File: config.mk
export PLATFORM = asap7
export DESIGN_NAME = config_bus_writer
export DESIGN_NICKNAME = d
export VERILOG_FILES = /design/src/rtl/cfg_pkg.sv /design/src/rtl/cfg_read_pipe.sv /design/src/rtl/config_bus_writer.sv
export SDC_FILE = /design/constraint.sdc
export NUM_CORES = 1
export LEC_CHECK = 0
export ABC_CLOCK_PERIOD_IN_PS = 400
export BUFFER_PORTS_ARGS = -buffer_cell BUFx2_ASAP7_75t_R
export CORE_MARGIN = 1
export CORE_UTILIZATION = 30
export CORNER = BC
export CTS_CLUSTER_SIZE = 30
export DETAILED_ROUTE_END_ITERATION = 8
export GPL_ROUTABILITY_DRIVEN = 0
export PLACE_DENSITY = 0.66
export SLEW_MARGIN = 20
export SYNTH_ARGS = -nofsm -noshare
export SYNTH_HDL_FRONTEND = slang
export SYNTH_SLANG_ARGS = --single-unit
File: constraint.sdc
# times in ps, capacitances in fF
create_clock -name CLK -period 400 [get_ports CLK]
set_input_delay 20 -clock CLK [delete_from_list [all_inputs] [get_ports CLK]]
set_output_delay 20 -clock CLK [all_outputs]
set_load 5 [all_outputs]
File: src/rtl/cfg_pkg.sv
// Shared definitions for the config BRAM: address map, clock-init bit indices and
// the bus writer state type. Verify states exist only with CONFIG_WRITE_VERIFY_EN.
package cfg_pkg;

  localparam logic [5:0] ADDR_CTRL_FLAG        = 6'h00;
  localparam logic [5:0] ADDR_FPGA_INFO        = 6'h01;
  localparam logic [5:0] ADDR_SEQ_CYCLE        = 6'h02;
  localparam logic [5:0] ADDR_SEQ_DIV          = 6'h03;
  localparam logic [5:0] ADDR_WAVELENGTH       = 6'h08;
  localparam logic [5:0] ADDR_SEQ_SYNC_TIME_0  = 6'h09;
  localparam logic [5:0] ADDR_SEQ_SYNC_TIME_1  = 6'h0A;
  localparam logic [5:0] ADDR_SEQ_SYNC_TIME_2  = 6'h0B;
  localparam logic [5:0] ADDR_SEQ_SYNC_TIME_3  = 6'h0C;
  localparam logic [5:0] ADDR_MOD_CYCLE        = 6'h0D;
  localparam logic [5:0] ADDR_MOD_DIV          = 6'h0E;
  localparam logic [5:0] ADDR_MOD_SYNC_TIME_0  = 6'h0F;
  localparam logic [5:0] ADDR_MOD_SYNC_TIME_1  = 6'h10;
  localparam logic [5:0] ADDR_MOD_SYNC_TIME_2  = 6'h11;
  localparam logic [5:0] ADDR_MOD_SYNC_TIME_3  = 6'h12;
  localparam logic [5:0] ADDR_CLK_INIT_FLAG    = 6'h13;

  localparam int INIT_BIT_MOD = 0;
  localparam int INIT_BIT_SEQ = 1;

  typedef enum logic [3:0] {
    ST_IDLE,
    ST_WRITE,
`ifdef CONFIG_WRITE_VERIFY_EN
    ST_VERIFY_RD,
    ST_VERIFY_WAIT,
`endif
    ST_INIT_WR,
    ST_POLL_RD,
    ST_POLL_WAIT,
    ST_INFO_RD,
    ST_INFO_WAIT,
    ST_FIN
  } state_t;

  // The FPGA side owns these two words; the host stream must never overwrite them.
  function automatic logic is_reserved(input logic [5:0] addr);
    return (addr == ADDR_FPGA_INFO) || (addr == ADDR_CLK_INIT_FLAG);
  endfunction

`ifdef CONFIG_WRITE_VERIFY_EN
  function automatic logic [5:0] lowest_set(input logic [63:0] mask);
    logic [5:0] idx;
    idx = '0;
    for (int i = 63; i >= 0; i--) begin
      if (mask[i]) idx = 6'(i);
    end
    return idx;
  endfunction
`endif

endpackage

File: src/rtl/cfg_read_pipe.sv
// Tracks one outstanding BRAM read and pulses o_valid on the cycle the read data
// is present on the bus, READ_LATENCY cycles after the enable cycle.
module cfg_read_pipe #(
  parameter int READ_LATENCY = 2
) (
  input  logic clk,
  input  logic rst_n,
  input  logic i_start,
  output logic o_valid
);

  logic [READ_LATENCY-1:0] r_sr;

  if (READ_LATENCY == 1) begin : g_lat1
    always_ff @(posedge clk or negedge rst_n) begin
      if (!rst_n) r_sr <= '0;
      else        r_sr <= i_start;
    end
  end else begin : g_latn
    // NOTE: state registers use non-blocking assignments so every flop samples
    // pre-edge values regardless of process evaluation order.
    always_ff @(posedge clk or negedge rst_n) begin
      if (!rst_n) r_sr <= '0;
      else        r_sr <= {r_sr[READ_LATENCY-2:0], i_start};
    end
  end

  assign o_valid = r_sr[READ_LATENCY-1];

endmodule

File: src/rtl/config_bus_writer.sv
// Host-side config writer: streams words into the config BRAM port, raises the
// clock-init flags, polls for their clearance and reads back the FPGA info word.
// Optional read-back verification of the burst: define CONFIG_WRITE_VERIFY_EN.
module config_bus_writer
  import cfg_pkg::*;
#(
  parameter int          POLL_TIMEOUT  = 4096,
  parameter int          READ_LATENCY  = 2,
  parameter logic [1:0]  CONFIG_SELECT = 2'h0
) (
  input  logic        CLK,
  input  logic        RST_N,
  input  logic        S_VALID,
  output logic        S_READY,
  input  logic [5:0]  S_ADDR,
  input  logic [15:0] S_DATA,
  input  logic        S_LAST,
  input  logic [1:0]  INIT_REQ,
  output logic        BUS_EN,
  output logic        BUS_WE,
  output logic [1:0]  BUS_SELECT,
  output logic [5:0]  BUS_ADDR,
  output logic [15:0] BUS_WDATA,
  input  logic [15:0] BUS_RDATA,
  output logic        BUSY,
  output logic        DONE,
  output logic [7:0]  FPGA_INFO,
  output logic        TIMEOUT_ERR,
  output logic        ADDR_ERR,
  output logic        VERIFY_ERR
);

  localparam int              CNT_W   = $clog2(POLL_TIMEOUT + 1);
  localparam logic [CNT_W-1:0] CNT_MAX = CNT_W'(POLL_TIMEOUT);

  state_t           r_state;
  state_t           w_next;
  logic             r_armed;
  logic [1:0]       r_init_req;
  logic [CNT_W-1:0] r_poll_cnt;
  logic [7:0]       r_fpga_info;
  logic             r_tmo_err;
  logic             r_addr_err;

  logic             w_ready;
  logic             w_accept;
  logic             w_first;
  logic             w_reserved;
  logic             w_rd_start;
  logic             w_rd_valid;
  logic             w_set_tmo;
  logic             w_in_poll;
  state_t           w_after_burst;

`ifdef CONFIG_WRITE_VERIFY_EN
  logic [63:0]      r_written;
  logic             r_verify_err;
  logic [5:0]       r_vaddr;
  logic [15:0]      r_shadow [64];
  logic [5:0]       w_vaddr;
  logic             w_wr_beat;
`endif

  // r_armed holds S_READY low while reset is asserted, keeping every output at 0.
  assign w_ready    = r_armed && ((r_state == ST_IDLE) || (r_state == ST_WRITE));
  assign w_accept   = S_VALID && w_ready;
  assign w_first    = w_accept && (r_state == ST_IDLE);
  assign w_reserved = is_reserved(S_ADDR);
  assign w_in_poll  = (r_state == ST_POLL_RD) || (r_state == ST_POLL_WAIT);

`ifdef CONFIG_WRITE_VERIFY_EN
  assign w_after_burst = ST_VERIFY_RD;
  assign w_vaddr       = lowest_set(r_written);
  assign w_wr_beat     = w_accept && !w_reserved;
`else
  assign w_after_burst = (INIT_REQ != 2'b00) ? ST_INIT_WR : ST_INFO_RD;
`endif

  assign S_READY     = w_ready;
  assign BUS_SELECT  = CONFIG_SELECT;
  assign FPGA_INFO   = r_fpga_info;
  assign TIMEOUT_ERR = r_tmo_err;
  assign ADDR_ERR    = r_addr_err;

  cfg_read_pipe #(
    .READ_LATENCY(READ_LATENCY)
  ) u_read_pipe (
    .clk     (CLK),
    .rst_n   (RST_N),
    .i_start (w_rd_start),
    .o_valid (w_rd_valid)
  );

  always_ff @(posedge CLK or negedge RST_N) begin
    if (!RST_N) r_state <= ST_IDLE;
    else        r_state <= w_next;
  end

  always_comb begin
    // NOTE: every output of this block gets a default first so no path can
    // leave one unassigned and infer a latch.
    w_next     = r_state;
    BUS_EN     = 1'b0;
    BUS_WE     = 1'b0;
    BUS_ADDR   = '0;
    BUS_WDATA  = '0;
    BUSY       = 1'b1;
    DONE       = 1'b0;
    w_rd_start = 1'b0;
    w_set_tmo  = 1'b0;

    unique case (r_state)
      ST_IDLE, ST_WRITE: begin
        if (r_state == ST_IDLE) BUSY = w_accept;
        if (w_accept) begin
          BUS_EN    = 1'b1;
          BUS_WE    = !w_reserved;
          BUS_ADDR  = S_ADDR;
          BUS_WDATA = S_DATA;
          w_next    = S_LAST ? w_after_burst : ST_WRITE;
        end
      end
`ifdef CONFIG_WRITE_VERIFY_EN
      ST_VERIFY_RD: begin
        if (r_written == 64'd0) begin
          w_next = (!r_verify_err && (r_init_req != 2'b00)) ? ST_INIT_WR : ST_INFO_RD;
        end else begin
          BUS_EN     = 1'b1;
          BUS_ADDR   = w_vaddr;
          w_rd_start = 1'b1;
          w_next     = ST_VERIFY_WAIT;
        end
      end
      ST_VERIFY_WAIT: begin
        if (w_rd_valid) w_next = ST_VERIFY_RD;
      end
`endif
      ST_INIT_WR: begin
        BUS_EN    = 1'b1;
        BUS_WE    = 1'b1;
        BUS_ADDR  = ADDR_CLK_INIT_FLAG;
        BUS_WDATA = {14'd0, r_init_req};
        w_next    = ST_POLL_RD;
      end
      ST_POLL_RD: begin
        BUS_EN     = 1'b1;
        BUS_ADDR   = ADDR_CLK_INIT_FLAG;
        w_rd_start = 1'b1;
        w_next     = ST_POLL_WAIT;
      end
      ST_POLL_WAIT: begin
        if (w_rd_valid) begin
          if (BUS_RDATA == 16'd0) begin
            w_next = ST_INFO_RD;
          end else if (r_poll_cnt < CNT_MAX) begin
            w_next = ST_POLL_RD;
          end else begin
            w_set_tmo = 1'b1;
            w_next    = ST_INFO_RD;
          end
        end
      end
      ST_INFO_RD: begin
        BUS_EN     = 1'b1;
        BUS_ADDR   = ADDR_FPGA_INFO;
        w_rd_start = 1'b1;
        w_next     = ST_INFO_WAIT;
      end
      ST_INFO_WAIT: begin
        if (w_rd_valid) w_next = ST_FIN;
      end
      ST_FIN: begin
        BUSY   = 1'b0;
        DONE   = 1'b1;
        w_next = ST_IDLE;
      end
      default: begin
        w_next = ST_IDLE;
      end
    endcase
  end

  always_ff @(posedge CLK or negedge RST_N) begin
    if (!RST_N) begin
      r_armed     <= 1'b0;
      r_init_req  <= 2'b00;
      r_poll_cnt  <= '0;
      r_fpga_info <= '0;
      r_tmo_err   <= 1'b0;
      r_addr_err  <= 1'b0;
    end else begin
      r_armed <= 1'b1;
      if (w_accept && S_LAST) r_init_req <= INIT_REQ;

      // Sticky errors restart with each new burst.
      if (w_first) begin
        r_addr_err <= w_reserved;
        r_tmo_err  <= 1'b0;
      end else begin
        if (w_accept && w_reserved) r_addr_err <= 1'b1;
        if (w_set_tmo)              r_tmo_err  <= 1'b1;
      end

      if (r_state == ST_INIT_WR)                 r_poll_cnt <= '0;
      else if (w_in_poll && r_poll_cnt != CNT_MAX) r_poll_cnt <= r_poll_cnt + 1'b1;

      if ((r_state == ST_INFO_WAIT) && w_rd_valid) r_fpga_info <= BUS_RDATA[7:0];
    end
  end

`ifdef CONFIG_WRITE_VERIFY_EN
  always_ff @(posedge CLK or negedge RST_N) begin
    if (!RST_N) begin
      r_written    <= '0;
      r_verify_err <= 1'b0;
      r_vaddr      <= '0;
    end else begin
      if (w_first) begin
        r_written    <= w_wr_beat ? (64'd1 << S_ADDR) : 64'd0;
        r_verify_err <= 1'b0;
      end else if (w_wr_beat) begin
        r_written <= r_written | (64'd1 << S_ADDR);
      end else if ((r_state == ST_VERIFY_RD) && (r_written != 64'd0)) begin
        r_written <= r_written & ~(64'd1 << w_vaddr);
        r_vaddr   <= w_vaddr;
      end

      if ((r_state == ST_VERIFY_WAIT) && w_rd_valid && (BUS_RDATA != r_shadow[r_vaddr]))
        r_verify_err <= 1'b1;
    end
  end

  // NOTE: the shadow file has no reset; only entries marked in r_written are
  // ever compared, and dropping reset lets it map onto plain storage.
  always_ff @(posedge CLK) begin
    if (w_wr_beat) r_shadow[S_ADDR] <= S_DATA;
  end

  assign VERIFY_ERR = r_verify_err;
`else
  assign VERIFY_ERR = 1'b0;
`endif

endmodule

File: asap7_excerpts/config.mk
# Some lines of asap7/config.mk
# A value set with ?= is a default, which the design's own settings replace.
export DONT_USE_CELLS          = *x1p*_ASAP7* *xp*_ASAP7*
export DONT_USE_CELLS          += SDF* ICG*
export MIN_ROUTING_LAYER       ?= M2
export MIN_CLK_ROUTING_LAYER   ?= M4
export MAX_ROUTING_LAYER       ?= M7
File: asap7_excerpts/tech.lef
# Some lines of asap7/lef/asap7_tech_1x_201209.lef
LAYER M1
  TYPE ROUTING ;
  DIRECTION VERTICAL ;
  PITCH 0.036 ;
  WIDTH 0.018 ;
END M1
LAYER M2
  TYPE ROUTING ;
  DIRECTION HORIZONTAL ;
  WIDTH 0.018 ;
  PITCH 0.045 0.036 ;
END M2
LAYER M3
  TYPE ROUTING ;
  DIRECTION VERTICAL ;
  PITCH 0.036 ;
  WIDTH 0.018 ;
END M3
LAYER M4
  TYPE ROUTING ;
  DIRECTION HORIZONTAL ;
  PITCH 0.048 ;
  WIDTH 0.024 ;
END M4
LAYER M5
  TYPE ROUTING ;
  DIRECTION VERTICAL ;
  PITCH 0.048 ;
  WIDTH 0.024 ;
END M5
LAYER M6
  TYPE ROUTING ;
  DIRECTION HORIZONTAL ;
  PITCH 0.064 ;
  WIDTH 0.032 ;
END M6
LAYER M7
  TYPE ROUTING ;
  DIRECTION VERTICAL ;
  PITCH 0.064 ;
  WIDTH 0.032 ;
  TYPE ROUTING ;
  DIRECTION VERTICAL ;
END M7
# Some lines of asap7/lef/asap7sc7p5t_28_R_1x_220121a.lef
SITE asap7sc7p5t
  CLASS CORE ;
  SIZE 0.054 BY 0.270 ;
END asap7sc7p5t
File: asap7_excerpts/setRC.tcl
# Some lines of asap7/setRC.tcl
# Resistance in kohm and capacitance in fF, per um of wire. Final timing uses extracted values instead.
set_layer_rc -layer M2 -resistance 4.62311E-02 -capacitance 1.84542E-01
set_layer_rc -layer M3 -resistance 3.63251E-02 -capacitance 1.53955E-01
set_layer_rc -layer M4 -resistance 2.03083E-02 -capacitance 1.89434E-01
set_layer_rc -layer M5 -resistance 1.93005E-02 -capacitance 1.71593E-01
set_layer_rc -layer M6 -resistance 1.18619E-02 -capacitance 1.76146E-01
set_layer_rc -layer M7 -resistance 1.25311E-02 -capacitance 1.47030E-01
set_wire_rc -signal -resistance 3.23151E-02 -capacitance 1.73323E-01
set_wire_rc -clock -resistance 5.13971E-02 -capacitance 1.44549E-01
File: asap7_excerpts/cells.lib
/* An excerpt, not the whole library; the values are those that the flow read. It holds, for a
   selection of cell families, the type with the most total area after synthesis of the first run.
   It also covers part of the worst setup path after layout of the first run. Delay tables are given
   for some arcs of that path, cut to the rows and columns near its slews and loads. The other
   tables are samples, cut to their first index points. Units and nominal conditions, the same in
   each file, are given once. Everything else is left out. */
/* asap7/lib/NLDM/asap7sc7p5t_AO_RVT_FF_nldm_211120.lib.gz */
library (asap7sc7p5t_AO_RVT_FF_nldm_211120) {
  delay_model : table_lookup;
  capacitive_load_unit (1,ff);
  leakage_power_unit : "1pW";
  time_unit : "1ps";
  voltage_unit : "1V";
  nom_temperature : 0;
  nom_voltage : 0.77;
  operating_conditions (PVT_0P77V_0C) {
    process : 1;
    temperature : 0;
    voltage : 0.77;
  }
  lu_table_template (delay_template_7x7_x1) {
    variable_1 : input_net_transition;
    variable_2 : total_output_net_capacitance;
  }
  cell (AO21x1_ASAP7_75t_R) {
    area : 0.08748;
    pin (Y) {
      direction : output;
      function : "(A1 * A2) + (B)";
      timing () {
        related_pin : "A1";
        timing_sense : positive_unate;
        timing_type : combinational;
        cell_fall (delay_template_7x7_x1) {
          index_1 ("20, 40, 80");
          index_2 ("0.72, 1.44, 2.88");
          values ( \
            "18.6259, 20.8265, 24.6215", \
            "22.8343, 25.0844, 28.9883", \
            "28.8652, 31.261, 35.103" \
          );
        }
      }
    }
    pin (A1) {
      direction : input;
      capacitance : 0.620008;
      rise_capacitance : 0.620008;
      fall_capacitance : 0.611597;
    }
    pin (A2) {
      direction : input;
      capacitance : 0.634173;
      rise_capacitance : 0.634173;
      fall_capacitance : 0.634001;
    }
    pin (B) {
      direction : input;
      capacitance : 0.634463;
      rise_capacitance : 0.626818;
      fall_capacitance : 0.634463;
    }
  }
}
/* asap7/lib/NLDM/asap7sc7p5t_INVBUF_RVT_FF_nldm_220122.lib.gz */
library (asap7sc7p5t_INVBUF_RVT_FF_nldm_211120) {
  lu_table_template (delay_template_7x7_x1) {
    variable_1 : input_net_transition;
    variable_2 : total_output_net_capacitance;
  }
  cell (BUFx2_ASAP7_75t_R) {
    area : 0.0729;
    pin (Y) {
      direction : output;
      function : "A";
      timing () {
        related_pin : "A";
        timing_sense : positive_unate;
        timing_type : combinational;
        cell_fall (delay_template_7x7_x1) {
          index_1 ("5, 10, 20");
          index_2 ("1.44, 2.88, 5.76");
          values ( \
            "13.3951, 15.6055, 19.421", \
            "15.033, 17.2451, 21.0313", \
            "18.1586, 20.3794, 24.1683" \
          );
        }
      }
    }
    pin (A) {
      direction : input;
      capacitance : 0.577042;
      rise_capacitance : 0.577042;
      fall_capacitance : 0.576706;
    }
  }
}
/* asap7/lib/NLDM/asap7sc7p5t_OA_RVT_FF_nldm_211120.lib.gz */
library (asap7sc7p5t_OA_RVT_FF_nldm_211120) {
  cell (OA21x2_ASAP7_75t_R) {
    area : 0.10206;
    leakage_power () {
      value : 118.393;
    }
    pin (Y) {
      direction : output;
      function : "(A1 * B) + (A2 * B)";
    }
    pin (A1) {
      direction : input;
      capacitance : 0.618357;
      rise_capacitance : 0.61012;
      fall_capacitance : 0.618357;
    }
    pin (A2) {
      direction : input;
      capacitance : 0.64849;
      rise_capacitance : 0.64849;
      fall_capacitance : 0.648421;
    }
    pin (B) {
      direction : input;
      capacitance : 0.636321;
      rise_capacitance : 0.636321;
      fall_capacitance : 0.629252;
    }
  }
}
/* asap7/lib/NLDM/asap7sc7p5t_SIMPLE_RVT_FF_nldm_211120.lib.gz */
library (asap7sc7p5t_SIMPLE_RVT_FF_nldm_250407) {
  lu_table_template (delay_template_7x7) {
    variable_1 : input_net_transition;
    variable_2 : total_output_net_capacitance;
  }
  cell (AND2x2_ASAP7_75t_R) {
    area : 0.08748;
    pin (Y) {
      direction : output;
      function : "(A * B)";
      timing () {
        related_pin : "B";
        timing_sense : positive_unate;
        timing_type : combinational;
        cell_fall (delay_template_7x7) {
          index_1 ("40, 80, 160");
          index_2 ("5.76, 11.52");
          values ( \
            "29.8863, 36.932", \
            "37.0757, 44.2087", \
            "47.404, 54.7516" \
          );
        }
      }
    }
    pin (A) {
      direction : input;
      capacitance : 0.565527;
      rise_capacitance : 0.565527;
      fall_capacitance : 0.554236;
    }
    pin (B) {
      direction : input;
      capacitance : 0.577011;
      rise_capacitance : 0.576139;
      fall_capacitance : 0.577011;
    }
  }
  cell (AND3x1_ASAP7_75t_R) {
    area : 0.08748;
    cell_leakage_power : 64.4823;
    leakage_power () {
      value : 64.4823;
    }
    pin (Y) {
      direction : output;
      function : "(A * B * C)";
    }
    pin (A) {
      direction : input;
      capacitance : 0.653322;
      rise_capacitance : 0.652422;
      fall_capacitance : 0.653322;
    }
    pin (B) {
      direction : input;
      capacitance : 0.612447;
      rise_capacitance : 0.612447;
      fall_capacitance : 0.601276;
    }
    pin (C) {
      direction : input;
      capacitance : 0.645417;
      rise_capacitance : 0.645417;
      fall_capacitance : 0.633478;
    }
  }
  cell (NAND2x1_ASAP7_75t_R) {
    area : 0.08748;
    pin (Y) {
      direction : output;
      function : "(!A) + (!B)";
      timing () {
        related_pin : "A";
        timing_sense : negative_unate;
        timing_type : combinational;
        cell_rise (delay_template_7x7) {
          index_1 ("40, 80, 160");
          index_2 ("0.72, 1.44, 2.88");
          values ( \
            "16.4925, 19.5726, 24.8797", \
            "22.6271, 26.6672, 33.6571", \
            "31.9254, 37.2873, 46.4897" \
          );
        }
      }
    }
    pin (A) {
      direction : input;
      capacitance : 1.07898;
      rise_capacitance : 1.07898;
      fall_capacitance : 1.04531;
    }
    pin (B) {
      direction : input;
      capacitance : 1.08055;
      rise_capacitance : 1.07894;
      fall_capacitance : 1.08055;
    }
  }
}
/* asap7/lib/NLDM/asap7sc7p5t_SEQ_RVT_FF_nldm_220123.lib */
library (asap7sc7p5t_SEQ_RVT_FF_nldm_220123) {
  lu_table_template (delay_template_7x7) {
    variable_1 : input_net_transition;
    variable_2 : total_output_net_capacitance;
  }
  power_lut_template (passive_power_template_7x1) {
    variable_1 : input_transition_time;
  }
  cell (DFFASRHQNx1_ASAP7_75t_R) {
    area : 0.37908;
    leakage_power () {
      value : 190.671;
    }
    pin (QN) {
      direction : output;
      function : "IQN";
      timing () {
        related_pin : "CLK";
        timing_sense : non_unate;
        timing_type : rising_edge;
        cell_fall (delay_template_7x7) {
          index_1 ("20, 40");
          index_2 ("5.76, 11.52, 23.04, 46.08");
          values ( \
            "60.73, 76.2625, 103.966, 157.508", \
            "64.8754, 80.4174, 108.155, 161.747" \
          );
        }
      }
    }
    pin (CLK) {
      direction : input;
      capacitance : 0.503152;
      rise_capacitance : 0.503152;
      fall_capacitance : 0.502958;
      internal_power () {
        when : "(!D * !RESETN * !SETN * !QN)";
        rise_power (passive_power_template_7x1) {
          index_1 ("5, 10, 20");
          values ( \
            "0.3345, 0.32966, 0.324972" \
          );
        }
      }
    }
    pin (D) {
      direction : input;
      capacitance : 0.623429;
      rise_capacitance : 0.623429;
      fall_capacitance : 0.620511;
    }
    pin (RESETN) {
      direction : input;
      capacitance : 0.802909;
      rise_capacitance : 0.802909;
      fall_capacitance : 0.800303;
    }
    pin (SETN) {
      direction : input;
      capacitance : 1.16446;
      rise_capacitance : 1.16211;
      fall_capacitance : 1.16446;
    }
    ff (IQN,IQNN) {
      clear : "!SETN";
      clocked_on : "CLK";
      next_state : "!D";
      preset : "!RESETN";
    }
  }
}
# The excerpt's cells in the synthesized netlist of the first run
synth_cell_usage:
  columns: ["lib_cell", "count", "total_area_um2"]
  rows:
  - ["DFFASRHQNx1", 31, 11.751]
  - ["AND3x1", 21, 1.837]
  - ["OA21x2", 18, 1.837]
  - ["AO21x1", 19, 1.662]
  - ["NAND2x1", 14, 1.225]
  - ["BUFx2", 14, 1.021]
  - ["AND2x2", 9, 0.787]
  - ["types not in the excerpt (28)", 94, 8.296]
  - ["all cells", 220, 28.416]

# Worst setup path after layout of the first run, arc by arc
# With extracted wires. A load is pins plus wire; the timer also models wire resistance, so a delay can differ from the table's value at that load.
layout_path_start:
  path_kind: "flip-flop to output port"
  launch_clk_at_ps: 36.6
layout_path_arcs:
  columns: ["lib_cell", "arc", "edges", "wire_delay_in_ps", "in_slew_ps", "load_fF", "cell_delay_ps"]
  rows:
  - ["DFFASRHQNx1", "CLK to QN", "rise to fall", 0.0, 21.2, 11.90, 76.8]
  - ["NAND2x1", "A to Y", "fall to rise", 0.3, 71.6, 1.96, 27.5]
  - ["NOR2x1", "B to Y", "rise to fall", 0.2, 30.1, 15.29, 45.8]
  - ["AND2x2", "B to Y", "fall to fall", 3.5, 87.1, 9.64, 42.5]
  - ["AO21x1", "A1 to Y", "fall to fall", 0.6, 29.9, 0.72, 20.7]
  - ["BUFx2", "A to Y", "fall to fall", 0.1, 7.7, 5.32, 19.4]
layout_path_end:
  t_arrival_ps: 274.4
  required_ps: 380.0
  path_slack_ps: 105.6

==> results of run 1 <==
## power groups by stage
stage                     logic (W)  registers [W]  clock network (W)
after detailed placement   0.000333       0.000197                  0
after floorplan            0.000282       0.000179                  0
after global placement     0.000332       0.000197                  0
final                      0.000335       0.000194           0.000108
after global routing       0.000350       0.000198           0.000113
after CTS                  0.000336       0.000195           0.000109
## repair_timing
action,in CTS,in global routing
hold endpoints to repair,35,0
endpoints found under the setup margin,0,0
hold buffers,11,0
## area by class of cell
type | count | area [sq um] | share of cell area [%]
Tie cell | 35 | 1.53 | 3.98
Tap cell | 70 | 2.04 | 5.31
Clock buffer | 8 | 1.06 | 2.77
Timing Repair Buffer | 91 | 6.63 | 17.3
Sequential cell | 31 | 11.8 | 30.6
Inverter | 31 | 1.36 | 3.53
Multi-Input combinational cell | 141 | 14.1 | 36.6
## cells in the final DEF (no fill, tap or decap), types with 5 or more instances in the layout
master       Yosys  routed
AO21x1          19      19
BUFx2           14      96
OR3x1            5       5
NAND2x1         14      14
DFFASRHQNx1     31      31
OR4x1            7       7
AND3x1          21      21
INVx1           31      31
AND4x1           5       5
OA21x2          18      18
TIEHIx1          1      32
OAI21x1          5       5
AND2x2           9       9
NOR2x1           6       6
## final timing paths
| path | start | to | cells past startpoint |
|---|---|---|---|
| max in group asynchronous | RST_N | r_state[2]$_DFFE_PN0P_ | 2 |
| worst min-delay path | BUS_RDATA[2] | FPGA_INFO[2]$_DFFE_PN0P_ | 3 |
| min in group asynchronous | RST_N | r_poll_cnt[3]$_DFFE_PN0P_ | 2 |
| worst min register to register | u_read_pipe.r_sr[0]$_DFF_PN0_ | u_read_pipe.r_sr[1]$_DFF_PN0_ | 1 |
| worst max-delay path | r_state[2]$_DFFE_PN0P_ | BUS_WE | 5 |
| worst max register to register | r_state[2]$_DFFE_PN0P_ | r_init_req[0]$_DFFE_PN0P_ | 5 |
## registers in the layout (all words and copies together) (netlist names)
| name | count |
|---|---|
| ADDR_ERR | 1 |
| FPGA_INFO | 8 |
| r_poll_cnt | 13 |
| TIMEOUT_ERR | 1 |
| r_state | 3 |
| r_armed | 1 |
| r_init_req | 2 |
| u_read_pipe.r_sr | 2 |
## stage by stage
step                      util (%)  hold slack, ps  area (sq um)  instances  setup WS, ps
final                         42.1            6.94          38.4        407           106
after CTS                     42.1            6.01          38.4        407           105
after detailed placement      40.0            33.1          36.6        388           150
after global placement        40.0            31.5          36.6        388           155
after floorplan                  -            3.10          29.9        253           207
after global routing          42.1            4.75          38.4        407          92.2
## cell families (layout without fill, tap and decap cells)
logic type	count (synthesis)	after routing	share of synthesized area (%)
AO/OA/AOI/OAI	57	57	21.0
XOR/XNOR	3	3	1.69
buffers and inverters	46	130	8.88
flip-flops	31	31	41.4
other	2	35	0.308
AND/OR/NAND/NOR	81	81	26.7
## routing by layer
metal,vias to the layer above,part of all wire [%]
M3,172,42
M2,1278,38
M1,953,-
M7,-,0
M6,0,0
M4,25,18
M5,0,2.3
## worst register-to-register path: cells and delay by family (launching register included)
family / cells / stage delay [ps]
simple gates: 4 / 135
flops: 1 / 77
compound gates: 1 / 17
==> impl_metrics.toml, run 1 <==
[routing]
drcViolationCount = 0
drt_iter0_drc = 85
wl_per_cell_um = 1.60
vias_per_cell = 5.97
wl_um = 652
drtAntennaViolNets = 0
wl_m2_um = 247
first_pass_iters = 4
dr_wl_m4_um = 115
wl_m3_um = 274
num_vias = 2428

[pwr]
power_density_nw_per_um2 = 16600
power_frac_clock_pct = 16.9
combPwrFrac_pct = 52.6
p_sw_w = 0.000271
total_power_w = 0.000636
ir_drop_mv = 3.99
netSwitchingFraction_pct = 42.6
p_leak_nw = 18.9
p_seq_share_pct = 30.5
cell_internal_pwr_w = 0.000365

[clock_network]
clkSinkCount = 31
htreeDepth = 2
cts_buffers = 5
clk_latency_ps = 37
cts_tree = "done"
ctsLongestPathBuffers = 2
clock-root-buffer = "BUFx2"
cts_setup_buffers = 0
path_clk_slew_ps = 23
post_cts_resized = 0

[grt]
grt_pass1_vias = 2330
top_usage_layer = "M2"
grt_pass1_wl_um = 1080
overflow = 0
use_m2_pct = 13.4
track_usage_pct = 6.02
grt_max_degree = 32
grt_use_m3_pct = 10.5
use_m4_pct = 4.76

[worst_setup_path]
startpoint_type = "flop"
worstPathArrival_ps = 274
crit_chain = "NAND2x1, NOR2x1, AND2x2, AO21x1, BUFx2"
reg2reg_slack_ps = 158
critical_path_class = "flop to primary output"
timing.critical_path.buf_inv = 1
crit_slowest_cell = "DFFASRHQNx1"
cp_max_fo = 21
cpPeakStageDelay_ps = 77
cp.required_ps = 380
cpLargestDelayFamily = "simple AND/OR/NAND/NOR gates"
end_kind = "primary output"

[sta]
period_share_pct = 73.6
timing.final.hold_violations = 0
maxSlewViolCount = 0
slew_headroom_pct = 67.9
fmax_mhz = 3400
fin_skew_ps = 3.71
grt_setup_unrepaired = "no"
min_period_ps = 294
setup_violations = 0
worst_pin_slew_ps = 103
fin_setup_tns_ps = 0

[logic_synthesis]
yosysTopAreaCell = "DFFASRHQNx1"
synth_area_per_cell_sq_um = 0.129
ys_warn_count = 1
seq_area_frac_synth_pct = 41.4
syn_area_sq_um = 28.4
synth_cells = 220
yosysUniqueCellTypes = 35
synth.top_cell.area_share_pct = 41.4
synth_flop_cell = "DFFASRHQNx1"
synthTopCellsByCount = "DFFASRHQNx1 (31), INVx1 (31), AND3x1 (21), AO21x1 (19), OA21x2 (18)"
ys_seq_elements = 31
ys_async_sr_fraction_pct = 100
ys_top_cells_by_area = "DFFASRHQNx1 (41%), AND3x1 (6.5%), OA21x2 (6.5%)"

[placement]
port_buffers = 80
hpwl_um = 519

[finish]
drive_gt1_share_pct = 42.1
syn2layout_area_growth_pct = 35.3
diodes = 0
finalNetCount = 380
n_fill_cell = 516

[status]
status = "complete, no violations"

[floorplanning]
ios = 84
start_util_pct = 31.1
core-area_sq_um = 91.3
die-area_sq_um = 138
die_y_um = 11.7
die_w_um = 11.7
rows = 35

[run]
max_cap_violations = 0

[min_path]
hp-class = "primary input to flop"
No activity file was read; power rests on OpenSTA's default activity.
==> run 2: changes to the inputs <==
- ABC_AREA: not set -> 1
- ABC_CLOCK_PERIOD_IN_PS: 400 -> 280
- PLACE_DENSITY: 0.66 -> 0.65
- clock period: 400 -> 280 ps (I/O delays scaled with it)
==> run 2 against run 1 <==
  * Global-route usage shrank 0.38 points
  * Largest power group is now sequential cells
  * Synthesized area up 20%
  * Hold slack got worse by 5.5 ps
  * Register-to-register slack lost 95 ps
  * Synthesized cell count grew 27%
  * Combinational power fell by 87%
  * Cell count is 17% higher
  * Flip-flop and latch count unchanged
  * Count of clock-buffer cells in the layout is 2 lower
  * Clock power hardly changed
  * First-iteration DRC count down 64%
==> impl_metrics.toml, run 2 <==
[sta]
min_period_ps = 266
maxSlewViolCount = 0
worst_slack_ps = 14.3
grt_setup_unrepaired = "no"
fin_setup_tns_ps = 0
fmax_mhz = 3760
setup_violations = 0
worst_pin_slew_ps = 108
period_share_pct = 94.9
timing.final.hold_violations = 0
slew_headroom_pct = 66.3
fin_skew_ps = 2.30

[routing]
drtAntennaViolNets = 0
drcViolationCount = 0
wl_per_cell_um = 1.55
num_vias = 2733
drt_iter0_drc = 31
vias_per_cell = 5.75
first_pass_iters = 2
wl_um = 735

[status]
status = "complete, no violations"

[grt]
grt_pass1_vias = 2726
grt_max_degree = 32
track_usage_pct = 5.64
overflow = 0
grt_pass1_wl_um = 1220

[placement]
post-place-ws_ps = 60.4
dpl_cell_area_sq_um = 42.6
port_buffers = 80
hpwl_um = 594

[logic_synthesis]
ys_top_cells_by_area = "DFFASRHQNx1 (34%), NAND2x1 (7.4%), OAI21x1 (7.2%)"
synth_flop_cell = "DFFASRHQNx1"
ys_warn_count = 1
yosysTopAreaCell = "DFFASRHQNx1"
syn_area_sq_um = 34.2
synth_area_per_cell_sq_um = 0.122
synthTopCellsByCount = "INVx1 (49), DFFASRHQNx1 (31), NAND2x1 (29), AND3x1 (26), NOR2x1 (26)"
seq_area_frac_synth_pct = 34.3
yosysUniqueCellTypes = 31
synth_cells = 280
synth.top_cell.area_share_pct = 34.3
ys_async_sr_fraction_pct = 100
ys_seq_elements = 31
synth_most_common_cell = "INVx1"

[clock_network]
cts_setup_buffers = 0
clkSinkCount = 31
clock-root-buffer = "BUFx4"
ctsLongestPathBuffers = 2
cts_buffers = 5
htreeDepth = 2
cts_tree = "done"
clk_latency_ps = 40
path_clk_slew_ps = 15
post_cts_resized = 0

[pwr]
cell_internal_pwr_w = 0.000178
ir_drop_mv = 2.32
power_frac_clock_pct = 40.6
p_sw_w = 0.0000834
p_leak_nw = 24.4
combPwrFrac_pct = 16.8
power_density_nw_per_um2 = 5960
p_seq_share_pct = 42.7
netSwitchingFraction_pct = 31.9

[finish]
n_fill_cell = 558
max_flop_register = "r_poll_cnt"
drive_gt1_share_pct = 31.2
largest_reg_flops = 13
final_cell_mix = "BUFx2 (90), INVx1 (49), TIEHIx1 (32)"
final_common_cell = "BUFx2"
finalNetCount = 441
stdcell_area_sq_um = 43.9
syn2layout_area_growth_pct = 28.3
diodes = 0

[min_path]
hp-class = "primary input to flop"

[floorplanning]
die_y_um = 12.7
die_w_um = 12.7
ios = 84
rows = 39
core-area_sq_um = 112
die-area_sq_um = 161
start_util_pct = 30.5

[worst_setup_path]
end_kind = "primary output"
worstPathArrival_ps = 252
critical_path_class = "flop to primary output"
cp.required_ps = 266
cp_max_fo = 9
startpoint_type = "flop"

[run]
max_cap_violations = 0
[run 2: final cells by class]
| cell class | count | area, sq um | share of cell area, % |
|---|---|---|---|
| clock buffers | 6 | 0.583 | 1.33 |
| well taps | 78 | 2.27 | 5.18 |
| flip-flops and latches | 31 | 11.8 | 26.8 |
| multi-input cells | 181 | 18.7 | 42.5 |
| tie cells | 35 | 1.53 | 3.49 |
| inverters | 51 | 2.27 | 5.18 |
| repair buffers | 92 | 6.75 | 15.4 |
| clock inverters | 1 | 0.0729 | 0.166 |
[run 2: path summary, 6_finish.rpt]
| check | from | end | slack, ps | cells after the start |
|---|---|---|---|---|
| min reg2reg | u_read_pipe.r_sr[0]$_DFF_PN0_ | u_read_pipe.r_sr[1]$_DFF_PN0_ | 32 | 1 |
| max in group asynchronous | RST_N | u_read_pipe.r_sr[1]$_DFF_PN0_ | 257 | 2 |
| min in group asynchronous | RST_N | r_poll_cnt[6]$_DFFE_PN0P_ | 2 | 2 |
| min | BUS_RDATA[5] | FPGA_INFO[5]$_DFFE_PN0P_ | 1 | 4 |
| max reg2reg | r_state[2]$_DFFE_PN0P_ | r_poll_cnt[1]$_DFFE_PN0P_ | 63 | 8 |
| max | r_state[2]$_DFFE_PN0P_ | BUS_WDATA[0] | 14 | 6 |
[run 2: per-layer routing]
layer  wire (um)  share of wire, %  track usage [%]
M3           352                48             11.3
M2           270                37             11.3
M4            91                12             3.68
M5            21               2.9             1.29
M6             0                 0                0
M7             0                 0                0
[run 2: power by group through the flow]
stage | clock [W] | combinational, W | sequential (W)
detailed placement | 0 | 0.0000413 | 0.000115
finish | 0.000106 | 0.0000438 | 0.000112
CTS | 0.000110 | 0.0000439 | 0.000112
global placement | 0 | 0.0000410 | 0.000114
global route | 0.000114 | 0.0000463 | 0.000112
floorplan | 0 | 0.0000205 | 0.000114
[run 2: worst max-delay path, stage by stage (launching register included)]
cell,delay (ps)
DFFASRHQNx1,57
INVx3,17
NOR2x2,18
NAND2x2,28
INVx1,34
AO32x1,33
BUFx2,20
[run 2: metrics by stage]
| stage | utilization (%) | hold slack (ps) | instances | power [W] |
|---|---|---|---|---|
| after CTS | 39.2 | 0.00226 | 475 | 0.000266 |
| after global routing | 39.2 | 1.41 | 475 | 0.000272 |
| after floorplan | - | -2.90 | 313 | 0.000135 |
| final | 39.2 | 1.42 | 475 | 0.000262 |
| after global placement | 38.0 | 31.1 | 459 | 0.000156 |
| after detailed placement | 38.0 | 31.4 | 459 | 0.000156 |
[run 2: logic make-up (layout without fill, tap and decap cells)]
kind of cell / after synthesis / after routing / synth area share [%]
buf+inv: 66 / 150 / 10.9
flops: 31 / 31 / 34.3
compound gates: 58 / 58 / 17.9
simple gates: 118 / 118 / 34.3
other cells: 2 / 35 / 0.256
xor+xnor: 5 / 5 / 2.34
[run 2: timing repair]
action	in CTS	in global routing
hold buffers	9	0
hold endpoints to repair	39	0
endpoints found under the setup margin	0	0
==> run 3: changes to the inputs <==
- CELL_PAD_IN_SITES_DETAIL_PLACEMENT: not set -> 1
- CELL_PAD_IN_SITES_GLOBAL_PLACEMENT: not set -> 1
- PLACE_DENSITY: 0.65 -> 0.77
==> run 3 against run 2 <==
  * The flow now finishes with violations (hold timing)
  * First-iteration DRC count increased by 9.7%
  * Die area unchanged
  * Final area increased by 0.37%
  * Cell count unchanged
  * Wire length increased by 11%
  * Critical path type unchanged
  * Largest cell class unchanged
==> impl_metrics.toml, run 3 (synthesis results as in run 2) <==
[run]
max_cap_violations = 0

[worst_setup_path]
startpoint_type = "flop"
r2r-start = "r_state[2]$_DFFE_PN0P_"
cp_max_fo = 9
critical_path_class = "flop to primary output"
end_kind = "primary output"
worstPathArrival_ps = 254
cp.required_ps = 266
reg2reg_slack_ps = 61
worstSetupStartpoint = "r_state[2]$_DFFE_PN0P_"

[sta]
fin_skew_ps = 2.29
fin_setup_tns_ps = 0
setup_violations = 0
whs_ps = -0.892
slew_headroom_pct = 66.9
min_period_ps = 268
worst_slack_ps = 12.0
grt_setup_unrepaired = "no"
fmax_mhz = 3730
timing.final.hold_violations = 5
maxSlewViolCount = 0
period_share_pct = 95.7
worst_pin_slew_ps = 106

[pwr]
ir_drop_mv = 2.19
power_density_nw_per_um2 = 6620
total_power_w = 0.000292
p_leak_nw = 24.6

[finish]
final_common_cell = "BUFx2"
finalNetCount = 440
max_flop_register = "r_poll_cnt"
diodes = 0
drive_gt1_share_pct = 31.2
syn2layout_area_growth_pct = 28.8
largest_reg_flops = 13
stdcell_area_sq_um = 44.1
final_cell_mix = "BUFx2 (90), INVx1 (49), TIEHIx1 (32)"

[routing]
vias_per_cell = 5.79
drcViolationCount = 0
wl_per_cell_um = 1.71
drt_iter0_drc = 34
drtAntennaViolNets = 0
num_vias = 2749
first_pass_iters = 2
wl_um = 813

[placement]
hpwl_um = 662
post-place-ws_ps = 61.5
dpl_cell_area_sq_um = 42.6
port_buffers = 80

[grt]
overflow = 0
track_usage_pct = 6.22
grt_pass1_vias = 2833
grt_pass1_wl_um = 1320
grt_max_degree = 32

[status]
status = "finished with violations"
violations = "hold timing"

[clock_network]
ctsLongestPathBuffers = 2
cts_tree = "done"
clkSinkCount = 31
clock-root-buffer = "BUFx4"
clk_latency_ps = 41
path_clk_slew_ps = 16
htreeDepth = 2
cts_buffers = 5

[floorplanning]
ios = 84
rows = 39
die_y_um = 12.7
core-area_sq_um = 112
die-area_sq_um = 161
start_util_pct = 30.5
die_w_um = 12.7

[min_path]
hp-class = "primary input to asynchronous set/reset pin"
-- run 3: cell count changes in the layout (fill, tap and decap cells not counted), sizes merged --
| cell | previous run | this run |
|---|---|---|
| BUF | 98 | 99 |
| INV | 52 | 51 |
-- run 3: layout make-up --
type	count	area, sq um
clock buffer	8	0.889
fill	766	68.0
inverter	51	2.27
multi-input combinational	181	18.7
sequential	31	11.8
tap	78	2.27
tie	35	1.53
timing repair buffer	91	6.68
-- run 3: worst max-delay path, cell delays in order (launching register included) --
cell	delay (ps)
DFFASRHQNx1	57
INVx3	17
NOR2x2	18
NAND2x2	28
INVx1	36
AO32x1	34
BUFx2	20
-- run 3: per-stage QoR --
step,util (%),instances
global placement,38.0,459
detailed placement,38.0,459
global route,39.3,475
finish,39.3,475
floorplan,-,313
CTS,39.3,475
-- run 3: path summary, 6_finish.rpt --
| path | end | cells after the start |
|---|---|---|
| worst max-delay path | BUS_WDATA[0] | 6 |
| worst min-delay path | r_poll_cnt[6]$_DFFE_PN0P_ | 2 |
| worst max register to register | r_poll_cnt[0]$_DFFE_PN0P_ | 8 |
| worst min register to register | u_read_pipe.r_sr[1]$_DFF_PN0_ | 1 |
| max in group asynchronous | FPGA_INFO[6]$_DFFE_PN0P_ | 2 |
| min in group CLK | FPGA_INFO[4]$_DFFE_PN0P_ | 4 |
-- run 3: report_power, final --
| group | internal [W] | switching [W] |
|---|---|---|
| clock network | 0.0000757 | 0.0000603 |
| logic | 0.0000180 | 0.0000259 |
| registers | 0.000111 | 0.000000780 |
| total | 0.000205 | 0.0000870 |
-- run 3: timing repair --
item,CTS,global route
hold buffers,8,0
endpoints found under the hold margin,38,0
setup buffers,0,0
gates resized for setup,0,0
-- run 3: per-layer routing --
layer  wire (um)  vias up  GRT usage [%]
M2           290     1472           12.0
M5            29        0           1.83
M6             0        0              0
M3           406      144           12.9
M1             -     1091              -
M4            87       42           3.71
M7             0        -              0
